<file path="src/rtl/cam_stream_packer_if.sv">
// Stream channel used on both sides of the CAM packer.
// The slave modport is the receiving side and the master modport is the sending side.
// TLAST and TUSER are carried on both sides. Only the input stream gives them meaning.
interface cam_stream_packer_if #(
    parameter int DW = 32
) ();
    logic [DW-1:0] TDATA;
    logic          TVALID;
    logic          TREADY;
    logic          TLAST;
    logic          TUSER;

    modport master (output TDATA, output TVALID, output TLAST, output TUSER, input TREADY);
    modport slave  (input TDATA, input TVALID, input TLAST, input TUSER, output TREADY);
endinterface

</file>
<file path="src/rtl/cam_stream_packer.sv">
// CAM stream packer.
// It gathers up to 16 vertex IDs of an adjacency list into one wide beat for the CAM kernel.
// Beat layout: lanes hold the IDs in arrival order.
// The header above the lanes holds the lane count, the last flag, the list mode and the first flag.
// The output register is a single stage. New input is accepted whenever that stage is empty
// or is being drained in the same cycle.
module cam_stream_packer #(
    parameter int C_DATA_WIDTH = 520,
    parameter int C_ID_WIDTH   = 32
) (
    input  logic                   ap_clk,
    input  logic                   ap_rst_n,
    cam_stream_packer_if.slave     s,
    cam_stream_packer_if.master    m,
    output logic [31:0]            list_count
);

    localparam int LANES     = 16;
    localparam int LANE_BITS = LANES * C_ID_WIDTH;

    logic [3:0]              lane_cnt_r;
    logic                    in_list_r;
    logic                    mode_r;
    logic                    beat_first_r;
    logic [C_ID_WIDTH-1:0]   lanes_r [LANES];
    logic [C_DATA_WIDTH-1:0] m_data_r;
    logic                    m_valid_r;
    logic [31:0]             list_count_r;

    logic                    s_ready_s;
    logic                    accept_s;
    logic                    complete_s;
    logic                    out_hs_s;
    logic                    word_mode_s;
    logic                    word_first_s;
    logic [C_DATA_WIDTH-1:0] beat_s;

    // Ready is forced low while reset is asserted, so nothing can be accepted during reset.
    assign s_ready_s  = ap_rst_n & (~m_valid_r | m.TREADY);
    assign accept_s   = s.TVALID & s_ready_s;
    assign complete_s = accept_s & ((lane_cnt_r == 4'd15) | s.TLAST);
    assign out_hs_s   = m_valid_r & m.TREADY;

    assign s.TREADY   = s_ready_s;
    assign m.TDATA    = m_data_r;
    assign m.TVALID   = m_valid_r;
    assign m.TLAST    = 1'b0;
    assign m.TUSER    = 1'b0;
    assign list_count = list_count_r;

    // Choose the mode and first flag for the word now on the input.
    // When this word opens a list, its own TUSER is used and the stored copy is ignored.
    always_comb begin
        word_mode_s  = mode_r;
        word_first_s = beat_first_r;
        if (in_list_r) begin
            word_mode_s = mode_r;
        end else begin
            word_mode_s = s.TUSER;
        end
        if (lane_cnt_r == 4'd0) begin
            word_first_s = ~in_list_r;
        end else begin
            word_first_s = beat_first_r;
        end
    end

    // Assemble the beat that would complete on this word.
    // Earlier lanes come from the buffer and the current word takes the next lane.
    // All lanes above it are zero.
    always_comb begin
        beat_s = '0;
        for (int k = 0; k < LANES; k++) begin
            if (4'(k) < lane_cnt_r) begin
                beat_s[k*C_ID_WIDTH +: C_ID_WIDTH] = lanes_r[k];
            end else if (4'(k) == lane_cnt_r) begin
                beat_s[k*C_ID_WIDTH +: C_ID_WIDTH] = s.TDATA;
            end else begin
                beat_s[k*C_ID_WIDTH +: C_ID_WIDTH] = '0;
            end
        end
        beat_s[LANE_BITS +: 5] = {1'b0, lane_cnt_r} + 5'd1;
        beat_s[LANE_BITS + 5]  = s.TLAST;
        beat_s[LANE_BITS + 6]  = word_mode_s;
        beat_s[LANE_BITS + 7]  = word_first_s;
    end

    // Packing state: lane buffer, lane counter, in-list flag, list mode and first-beat flag.
    always_ff @(posedge ap_clk or negedge ap_rst_n) begin
        if (!ap_rst_n) begin
            for (int k = 0; k < LANES; k++) begin
                lanes_r[k] <= '0;
            end
            lane_cnt_r   <= 4'd0;
            in_list_r    <= 1'b0;
            mode_r       <= 1'b0;
            beat_first_r <= 1'b0;
        end else if (accept_s) begin
            lanes_r[lane_cnt_r] <= s.TDATA;
            lane_cnt_r          <= complete_s ? 4'd0 : lane_cnt_r + 4'd1;
            in_list_r           <= ~s.TLAST;
            if (!in_list_r) begin
                mode_r <= s.TUSER;
            end
            if (lane_cnt_r == 4'd0) begin
                beat_first_r <= ~in_list_r;
            end
        end
    end

    // Output register: it loads on beat completion and clears after a handshake.
    // A load is only possible when the stage is free, so a pending beat is never overwritten.
    always_ff @(posedge ap_clk or negedge ap_rst_n) begin
        if (!ap_rst_n) begin
            m_valid_r <= 1'b0;
            m_data_r  <= '0;
        end else if (complete_s) begin
            m_valid_r <= 1'b1;
            m_data_r  <= beat_s;
        end else if (m.TREADY) begin
            m_valid_r <= 1'b0;
        end
    end

    // Count lists whose final beat has been handed over downstream.
    always_ff @(posedge ap_clk or negedge ap_rst_n) begin
        if (!ap_rst_n) begin
            list_count_r <= 32'd0;
        end else if (out_hs_s && m_data_r[LANE_BITS + 5]) begin
            list_count_r <= list_count_r + 32'd1;
        end
    end

endmodule

</file>
<file path="src/flat_wrapper.sv">
// flat-port wrapper written by rule: the top's interface ports become plain ports
module cam_stream_packer_flat 
#(
    parameter int C_DATA_WIDTH = 520,
    parameter int C_ID_WIDTH   = 32
)
  (ap_clk, ap_rst_n, list_count, s_TDATA, s_TVALID, s_TLAST, s_TUSER, s_TREADY, m_TDATA, m_TVALID, m_TLAST, m_TUSER, m_TREADY);
  cam_stream_packer_if #(.DW((32))) s_i ();
  cam_stream_packer_if #(.DW((520))) m_i ();
  input  logic ap_clk;
  input  logic ap_rst_n;
  output logic [31:0] list_count;
  input wire logic [$bits(s_i.TDATA)-1:0] s_TDATA;
  input wire logic [$bits(s_i.TVALID)-1:0] s_TVALID;
  input wire logic [$bits(s_i.TLAST)-1:0] s_TLAST;
  input wire logic [$bits(s_i.TUSER)-1:0] s_TUSER;
  output wire logic [$bits(s_i.TREADY)-1:0] s_TREADY;
  output wire logic [$bits(m_i.TDATA)-1:0] m_TDATA;
  output wire logic [$bits(m_i.TVALID)-1:0] m_TVALID;
  output wire logic [$bits(m_i.TLAST)-1:0] m_TLAST;
  output wire logic [$bits(m_i.TUSER)-1:0] m_TUSER;
  input wire logic [$bits(m_i.TREADY)-1:0] m_TREADY;
  assign s_i.TDATA = s_TDATA;
  assign s_i.TVALID = s_TVALID;
  assign s_i.TLAST = s_TLAST;
  assign s_i.TUSER = s_TUSER;
  assign s_TREADY = s_i.TREADY;
  assign m_TDATA = m_i.TDATA;
  assign m_TVALID = m_i.TVALID;
  assign m_TLAST = m_i.TLAST;
  assign m_TUSER = m_i.TUSER;
  assign m_i.TREADY = m_TREADY;
  cam_stream_packer #(.C_DATA_WIDTH(C_DATA_WIDTH), .C_ID_WIDTH(C_ID_WIDTH)) u_core (.ap_clk(ap_clk), .ap_rst_n(ap_rst_n), .s(s_i), .m(m_i), .list_count(list_count));
endmodule
</file>
<file path="config.mk">
export PLATFORM = ihp-sg13g2
export DESIGN_NAME = cam_stream_packer_flat
export DESIGN_NICKNAME = d
export VERILOG_FILES = /design/src/rtl/cam_stream_packer_if.sv /design/src/rtl/cam_stream_packer.sv /design/src/flat_wrapper.sv
export SDC_FILE = /design/constraint.sdc
export NUM_CORES = 2
export LEC_CHECK = 0
export BUFFER_PORTS_ARGS = -buffer_cell sg13g2_buf_2
export CAP_MARGIN = 20
export CORE_MARGIN = 22
export CORE_UTILIZATION = 30
export DETAILED_ROUTE_END_ITERATION = 12
export GPL_ROUTABILITY_DRIVEN = 0
export PLACE_DENSITY_LB_ADDON = 0.05
export RECOVER_POWER = 25
export REMOVE_ABC_BUFFERS = 1
export SKIP_LAST_GASP = 1
export SYNTH_ARGS = -nofsm -noshare
export SYNTH_HDL_FRONTEND = slang
export SYNTH_SLANG_ARGS = --single-unit
</file>
<file path="constraint.sdc">
create_clock -name ap_clk -period 4.35 [get_ports ap_clk]
set_clock_uncertainty 0.2 [all_clocks]
set_input_delay 0.6525 -clock ap_clk [delete_from_list [all_inputs] [get_ports ap_clk]]
set_output_delay 0.6525 -clock ap_clk [all_outputs]
set_load 0.02 [all_outputs]
</file>
---- Word-level counts from Yosys, hierarchy flattened ----
Index checks and enable logic that the tools add are counted.
storage, ports and cells
  bits in registers ....................... 1,072
  output and inout bits ................... 556
operators by class
  $add $sub $neg .......................... 3
  magnitude comparators ................... 17
  eq/ne operators ......................... 16
  multiplexer cells ....................... 39
  bitwise gates (word level) .............. 10
  reductions and logical operators ........ 4
operator list
  operator                                                              number
  32-bit 2-to-1 mux                                                     32
  512-bit bitwise mux                                                   1
  32-bit demux with 4-bit select                                        1
  32-bit by 1-bit adder with 32-bit output, second input constant       1
  4-bit == test, first input constant                                   8
  4-bit < comparator, first input constant                              7
  3-bit by 4-bit == test with 1-bit output, first input constant        4
  3-bit by 4-bit < comparator with 1-bit output, first input constant   4
  2-bit by 4-bit == test with 1-bit output, first input constant        2
  1-bit by 4-bit < comparator with 1-bit output, first input constant   2
  2-bit by 4-bit < comparator with 1-bit output, first input constant   2
  4-bit by 1-bit adder with 5-bit output, second input constant         1
  5-bit greater-or-equal comparator, second input constant              1
  5-bit by 1-bit < comparator with 1-bit output, second input constant  1
  4-bit NOT with 5-bit output                                           1
  4-bit by 1-bit adder with 4-bit output, second input constant         1
  1-bit bitwise AND                                                     4
  1-bit by 4-bit == test with 1-bit output, first input constant        1
  4-bit == test, second input constant                                  1
  4-bit logical NOT                                                     1
  1-bit 2-to-1 mux                                                      4
  4-bit 2-to-1 mux                                                      1
  1-bit NOT                                                             3
  1-bit logical AND                                                     2
  2 further kinds                                                       3

---- Depth between registers and ports, before layout ----
  depth in word-level cells ............... 6
  mapped depth ............................ 11
  mapped depth without buffers ............ 5

---- Least setup slack after synthesis ----
No wires, ideal clock.
  path type ............................... input -> register
  from .................................... in m_TREADY
  to ...................................... reg u_core.list_count_r[20] (netlist: u_core.list_count[20])
  arrival ................................. 1.538 ns
  required time ........................... 4.025 ns
  setup slack ............................. 2.488 ns
  cell stages on the path ................. 8
  path buffers ............................ 3
  cell sequence ........................... and4_1 buf_4 nand4_1 buf_4 nor3_2 buf_8 nand4_1 xnor2_1
on the way
  word-level cells in the longest chain between the ends .. 2
ends and longest elaborated chain
  what                  line                      RTL
  from (decl)           flat_wrapper.sv:22        input wire logic [$bits(m_i.TREADY)-1:0] m_TREADY;
  1-bit bitwise AND     cam_stream_packer.sv:42   assign out_hs_s = m_valid_r & m.TREADY;
  1-bit logical AND     cam_stream_packer.sv:129  end else if (out_hs_s && m_data_r[LANE_BITS + 5]) begin
  to (signal assigned)  cam_stream_packer.sv:130  list_count_r <= list_count_r + 32'd1;
  to (decl)             cam_stream_packer.sv:28   logic [31:0] list_count_r;
Every way passes these cells.
A chain may end at the register's enable or synchronous reset.

==> flow_results.xml <==
<?xml version="1.0" encoding="UTF-8"?>
<metrics>
  <group name="route">
    <metric name="routed_via_density" unit="">6.61</metric>
    <metric name="totalWireLength" unit="µm">234000</metric>
    <metric name="final_antenna_net_count" unit="">0</metric>
    <metric name="routedWlPerCell" unit="µm">48.9</metric>
    <metric name="drt_drc_violations_left" unit="">0</metric>
    <metric name="wl_metal2" unit="µm">117000</metric>
    <metric name="metal3_length" unit="µm">116000</metric>
    <metric name="drt_pass1_iterations" unit="">4</metric>
    <metric name="metal4_wirelength" unit="µm">1500</metric>
    <metric name="drt_iter0_drc" unit="">1292</metric>
    <metric name="vias" unit="">31673</metric>
  </group>
  <group name="layout">
    <metric name="layout.cells.most_common_list" unit="">1,040 x sg13g2_dfrbpq_1, 920 x sg13g2_buf_1, 504 x sg13g2_nand2_1</metric>
    <metric name="diodes" unit="">0</metric>
    <metric name="nFillCells" unit="">17036</metric>
    <metric name="design.final.nets" unit="">4830</metric>
    <metric name="layout_commonest_cell" unit="">sg13g2_dfrbpq_1</metric>
    <metric name="share_of_post_route_cells_with_drive_strength_above_1" unit="%">12.0</metric>
    <metric name="final_design_area_no_fill" unit="µm²">94500</metric>
    <metric name="syn_to_final_growth" unit="%">15.9</metric>
  </group>
  <group name="placed_design">
    <metric name="placed_area" unit="µm²">86700</metric>
    <metric name="io_buffer_count" unit="">591</metric>
    <metric name="dpl.hpwl" unit="µm">185000</metric>
  </group>
  <group name="worst_setup_path">
    <metric name="crit_arrival" unit="ns">2.98</metric>
    <metric name="worst-r2r-cell-count" unit="">10</metric>
    <metric name="crit_path_max_cell_delay" unit="ns">0.34</metric>
    <metric name="cp_max_fo" unit="">8</metric>
    <metric name="crit-reg2reg-launch" unit="">u_core.lane_cnt_r[2]</metric>
    <metric name="critical_path_required" unit="ns">4.39</metric>
    <metric name="worst_path_most_repeated_cell" unit="">sg13g2_buf_1</metric>
    <metric name="timing.critical_path.slowest_stage_cell" unit="">sg13g2_buf_1</metric>
    <metric name="critical_path_cell_list" unit="">buf_1 &gt; buf_1 &gt; buf_1 &gt; buf_1 &gt; buf_1 &gt; buf_1 &gt; buf_1 &gt; buf_1 &gt; buf_1</metric>
    <metric name="worstSetupStartpointType" unit="">input pin</metric>
    <metric name="critical_path.reg2reg.endpoint" unit="">u_core.m.TDATA[356]</metric>
    <metric name="worst-setup-path-type" unit="">in -&gt; async</metric>
    <metric name="crit_path_end_kind" unit="">async pin</metric>
    <metric name="rrSetupSlack" unit="ns">1.52</metric>
  </group>
  <group name="logic_synthesis">
    <metric name="yosys.area.top_type" unit="">sg13g2_dfrbpq_1</metric>
    <metric name="synth-seq-cells" unit="">1040</metric>
    <metric name="postSynthCellCount" unit="">3769</metric>
    <metric name="synth-seq-area-share" unit="%">62.5</metric>
    <metric name="ys_top_cells_by_area" unit="">sg13g2_dfrbpq_1 63%, sg13g2_mux2_1 11%, sg13g2_a22oi_1 5.5%</metric>
    <metric name="synth.yosys.warnings" unit="">1</metric>
    <metric name="yosysUniqueCellTypes" unit="">31</metric>
    <metric name="synth_area" unit="µm²">81500</metric>
    <metric name="synth.top_cell.area_share" unit="%">62.5</metric>
    <metric name="post_synthesis_area_per_instance" unit="µm²">21.6</metric>
  </group>
  <group name="cts">
    <metric name="clkTransAtPathRegs" unit="ns">0.02</metric>
    <metric name="tritoncts.num_buffers" unit="">179</metric>
    <metric name="clock_path_buffers" unit="">4</metric>
    <metric name="tritoncts_clock_tree" unit="">done</metric>
    <metric name="worst_skew_pair.late_latency" unit="ns">0.42</metric>
    <metric name="clock-sinks" unit="">1040</metric>
    <metric name="post_cts.repair.setup_buffers" unit="">0</metric>
    <metric name="root_buffer" unit="">sg13g2_buf_16</metric>
    <metric name="number_of_buffers_added_to_fix_hold_violations_after_cts" unit="">0</metric>
    <metric name="post_cts_resize_count" unit="">0</metric>
    <metric name="h_tree_depth" unit="">5</metric>
  </group>
  <group name="hold_path">
    <metric name="whs_endpoint" unit="">u_core.m.TDATA[202]</metric>
    <metric name="timing.hold.worst.class" unit="">reg -&gt; reg</metric>
    <metric name="min_from" unit="">u_core.m.TDATA[202]</metric>
    <metric name="whs_path_depth" unit="">2</metric>
  </group>
  <group name="timing">
    <metric name="setup-violations-final" unit="">0</metric>
    <metric name="final.min_clock_period" unit="ns">2.94</metric>
    <metric name="setup_total_negative_slack" unit="ns">0</metric>
    <metric name="fmax" unit="GHz">0.340</metric>
    <metric name="rsz0062_at_grt" unit="">no</metric>
    <metric name="timing_hold_violations_final" unit="">0</metric>
    <metric name="slew_headroom" unit="%">63.5</metric>
    <metric name="final_min_period_over_clock_period" unit="%">67.6</metric>
    <metric name="number_of_max_fanout_violations_in_the_final_report" unit="">1</metric>
    <metric name="max_slew_violation_total_from_the_final_report" unit="">0</metric>
    <metric name="tightestPinTransition" unit="ns">0.916</metric>
  </group>
  <group name="floorplanning">
    <metric name="floorplan.io_pins" unit="">594</metric>
    <metric name="fp.dieH" unit="µm">565</metric>
    <metric name="tap_cells" unit="">0</metric>
    <metric name="die-width" unit="µm">565</metric>
    <metric name="rows" unit="">137</metric>
    <metric name="core_area" unit="µm²">270000</metric>
    <metric name="die-area" unit="µm²">320000</metric>
    <metric name="initial_util" unit="%">30.2</metric>
  </group>
  <group name="global_routing">
    <metric name="pin_count_of_the_biggest_net_entering_global_routing" unit="">17</metric>
    <metric name="grt_overflow_total" unit="">0</metric>
    <metric name="antenna_found_initial" unit="">4</metric>
    <metric name="global_route.usage.total" unit="%">9.22</metric>
    <metric name="number_of_global_route_vias_before_repair" unit="">35206</metric>
    <metric name="wire_length_of_the_first_global_routing_pass" unit="µm">322000</metric>
  </group>
  <group name="run_status">
    <metric name="outcome" unit="">finished with violations</metric>
    <metric name="failed_checks" unit="">max-fanout violations</metric>
  </group>
  <group name="power">
    <metric name="sequentialPowerShare" unit="%">55.3</metric>
    <metric name="worst_ir_drop_vdd" unit="mV">6.59</metric>
    <metric name="power.share.combinational" unit="%">19.0</metric>
    <metric name="power_density" unit="nW/µm²">378</metric>
    <metric name="cell_internal_pwr" unit="mW">27.0</metric>
    <metric name="power.switching_fraction" unit="%">24.2</metric>
    <metric name="clkPwrFrac" unit="%">25.8</metric>
    <metric name="net-switching-power" unit="mW">8.64</metric>
    <metric name="power.static_leakage" unit="nW">11500</metric>
  </group>
  <group name="job">
    <metric name="drv_cap" unit="">0</metric>
  </group>
</metrics>
==> cells by family (layout without fill, tap and decap cells) <==
kind of cell           count (synthesis)  count (layout)  synth area share [%]
other                                  1               2               0.00890
AND/OR/NAND/NOR                      702             702                  6.73
XOR/XNOR                              32              32                 0.570
multiplexers                         481             481                  10.7
flip-flops                          1040            1040                  62.5
buffers and inverters                499            1521                  6.97
AO/OA/AOI/OAI                       1014            1014                  12.5
==> power by group through the flow <==
| stage | sequential, mW | clock, mW | combinational (mW) |
|---|---|---|---|
| 2_1_floorplan | 20.6 | 0 | 3.52 |
| 3_3_place_gp | 19.9 | 0 | 7.10 |
| 3_5_place_dp | 19.8 | 0 | 7.15 |
| 4_1_cts | 19.8 | 9.26 | 7.14 |
| 5_1_grt | 20.1 | 9.62 | 7.52 |
| 6_report | 19.7 | 9.19 | 6.77 |
==> cell usage after synthesis (all sizes together) <==
| master | number |
|---|---|
| and3 | 3 |
| or2 | 2 |
| a21oi | 101 |
| a22oi | 416 |
| a21o | 69 |
| and4 | 2 |
| mux2 | 481 |
| nor2b | 37 |
| tielo | 1 |
| dfrbpq | 1040 |
| or4 | 1 |
| xor2 | 6 |
| nand4 | 11 |
| and2 | 19 |
| inv | 35 |
| o21ai | 428 |
| nand2b | 10 |
| nor2 | 26 |
| buf | 464 |
| nor3 | 7 |
| xnor2 | 26 |
| nand2 | 506 |
| nand3 | 78 |
==> state kept, by name, summed over array words and instances (netlist names) <==
signal	cells
u_core.lanes_r	480
u_core.m.TDATA	520
u_core.mode_r	1
u_core.list_count	32
u_core.m.TVALID	1
u_core.in_list_r	1
u_core.beat_first_r	1
u_core.lane_cnt_r	4
==> area by class of cell <==
class / instances / area [µm²] / area share [%]
Inverter: 35 / 192 / 0.204
Sequential cell: 1040 / 50900 / 53.9
Tie cell: 2 / 14.5 / 0.0154
Timing Repair Buffer: 1305 / 10200 / 10.8
Multi-Input combinational cell: 2229 / 24900 / 26.3
Clock buffer: 181 / 8210 / 8.69
==> worst max-delay path, delay by kind of cell <==
family                 cells  cell delay, ns
buffers and inverters      9            2.30
==> stage by stage <==
step                      power (mW)  hold WS (ns)  setup WS [ns]  std cells  utilization, %
after floorplan                 24.1        0.0628         -22.11       3306               -
after global placement          27.0        0.0719           1.03       4611            32.1
after detailed placement        27.0        0.0749           1.07       4611            32.1
after CTS                       36.2        0.0624           1.38       4792            35.2
after global routing            37.2        0.0539           1.15       4792            35.0
final                           35.7        0.0760           1.41       4792            35.0
==> routing by layer <==
| layer | up-vias | track usage [%] | part of all wire [%] |
|---|---|---|---|
| Metal1 | 16112 | - | - |
| Metal2 | 15395 | 20.7 | 50 |
| Metal3 | 164 | 16.5 | 49 |
| Metal4 | 2 | 0 | 0.64 |
| Metal5 | - | 0 | 0.0060 |
==> worst max-delay path by stage <==
stage | depth (start not counted) | start | endpoint
final | 9 | ap_rst_n | u_core.m.TDATA[295]
after global routing | 10 | u_core.lane_cnt_r[2] | u_core.m.TDATA[369]
after CTS | 10 | u_core.lane_cnt_r[2] | u_core.m.TDATA[360]
after detailed placement | 10 | m_TREADY | u_core.m.TDATA[95]
after global placement | 10 | m_TREADY | u_core.m.TDATA[511]
after floorplan | 4 | u_core.lane_cnt_r[3] | u_core.m.TDATA[128]
Note: power is estimated with default switching activity, not from simulation.
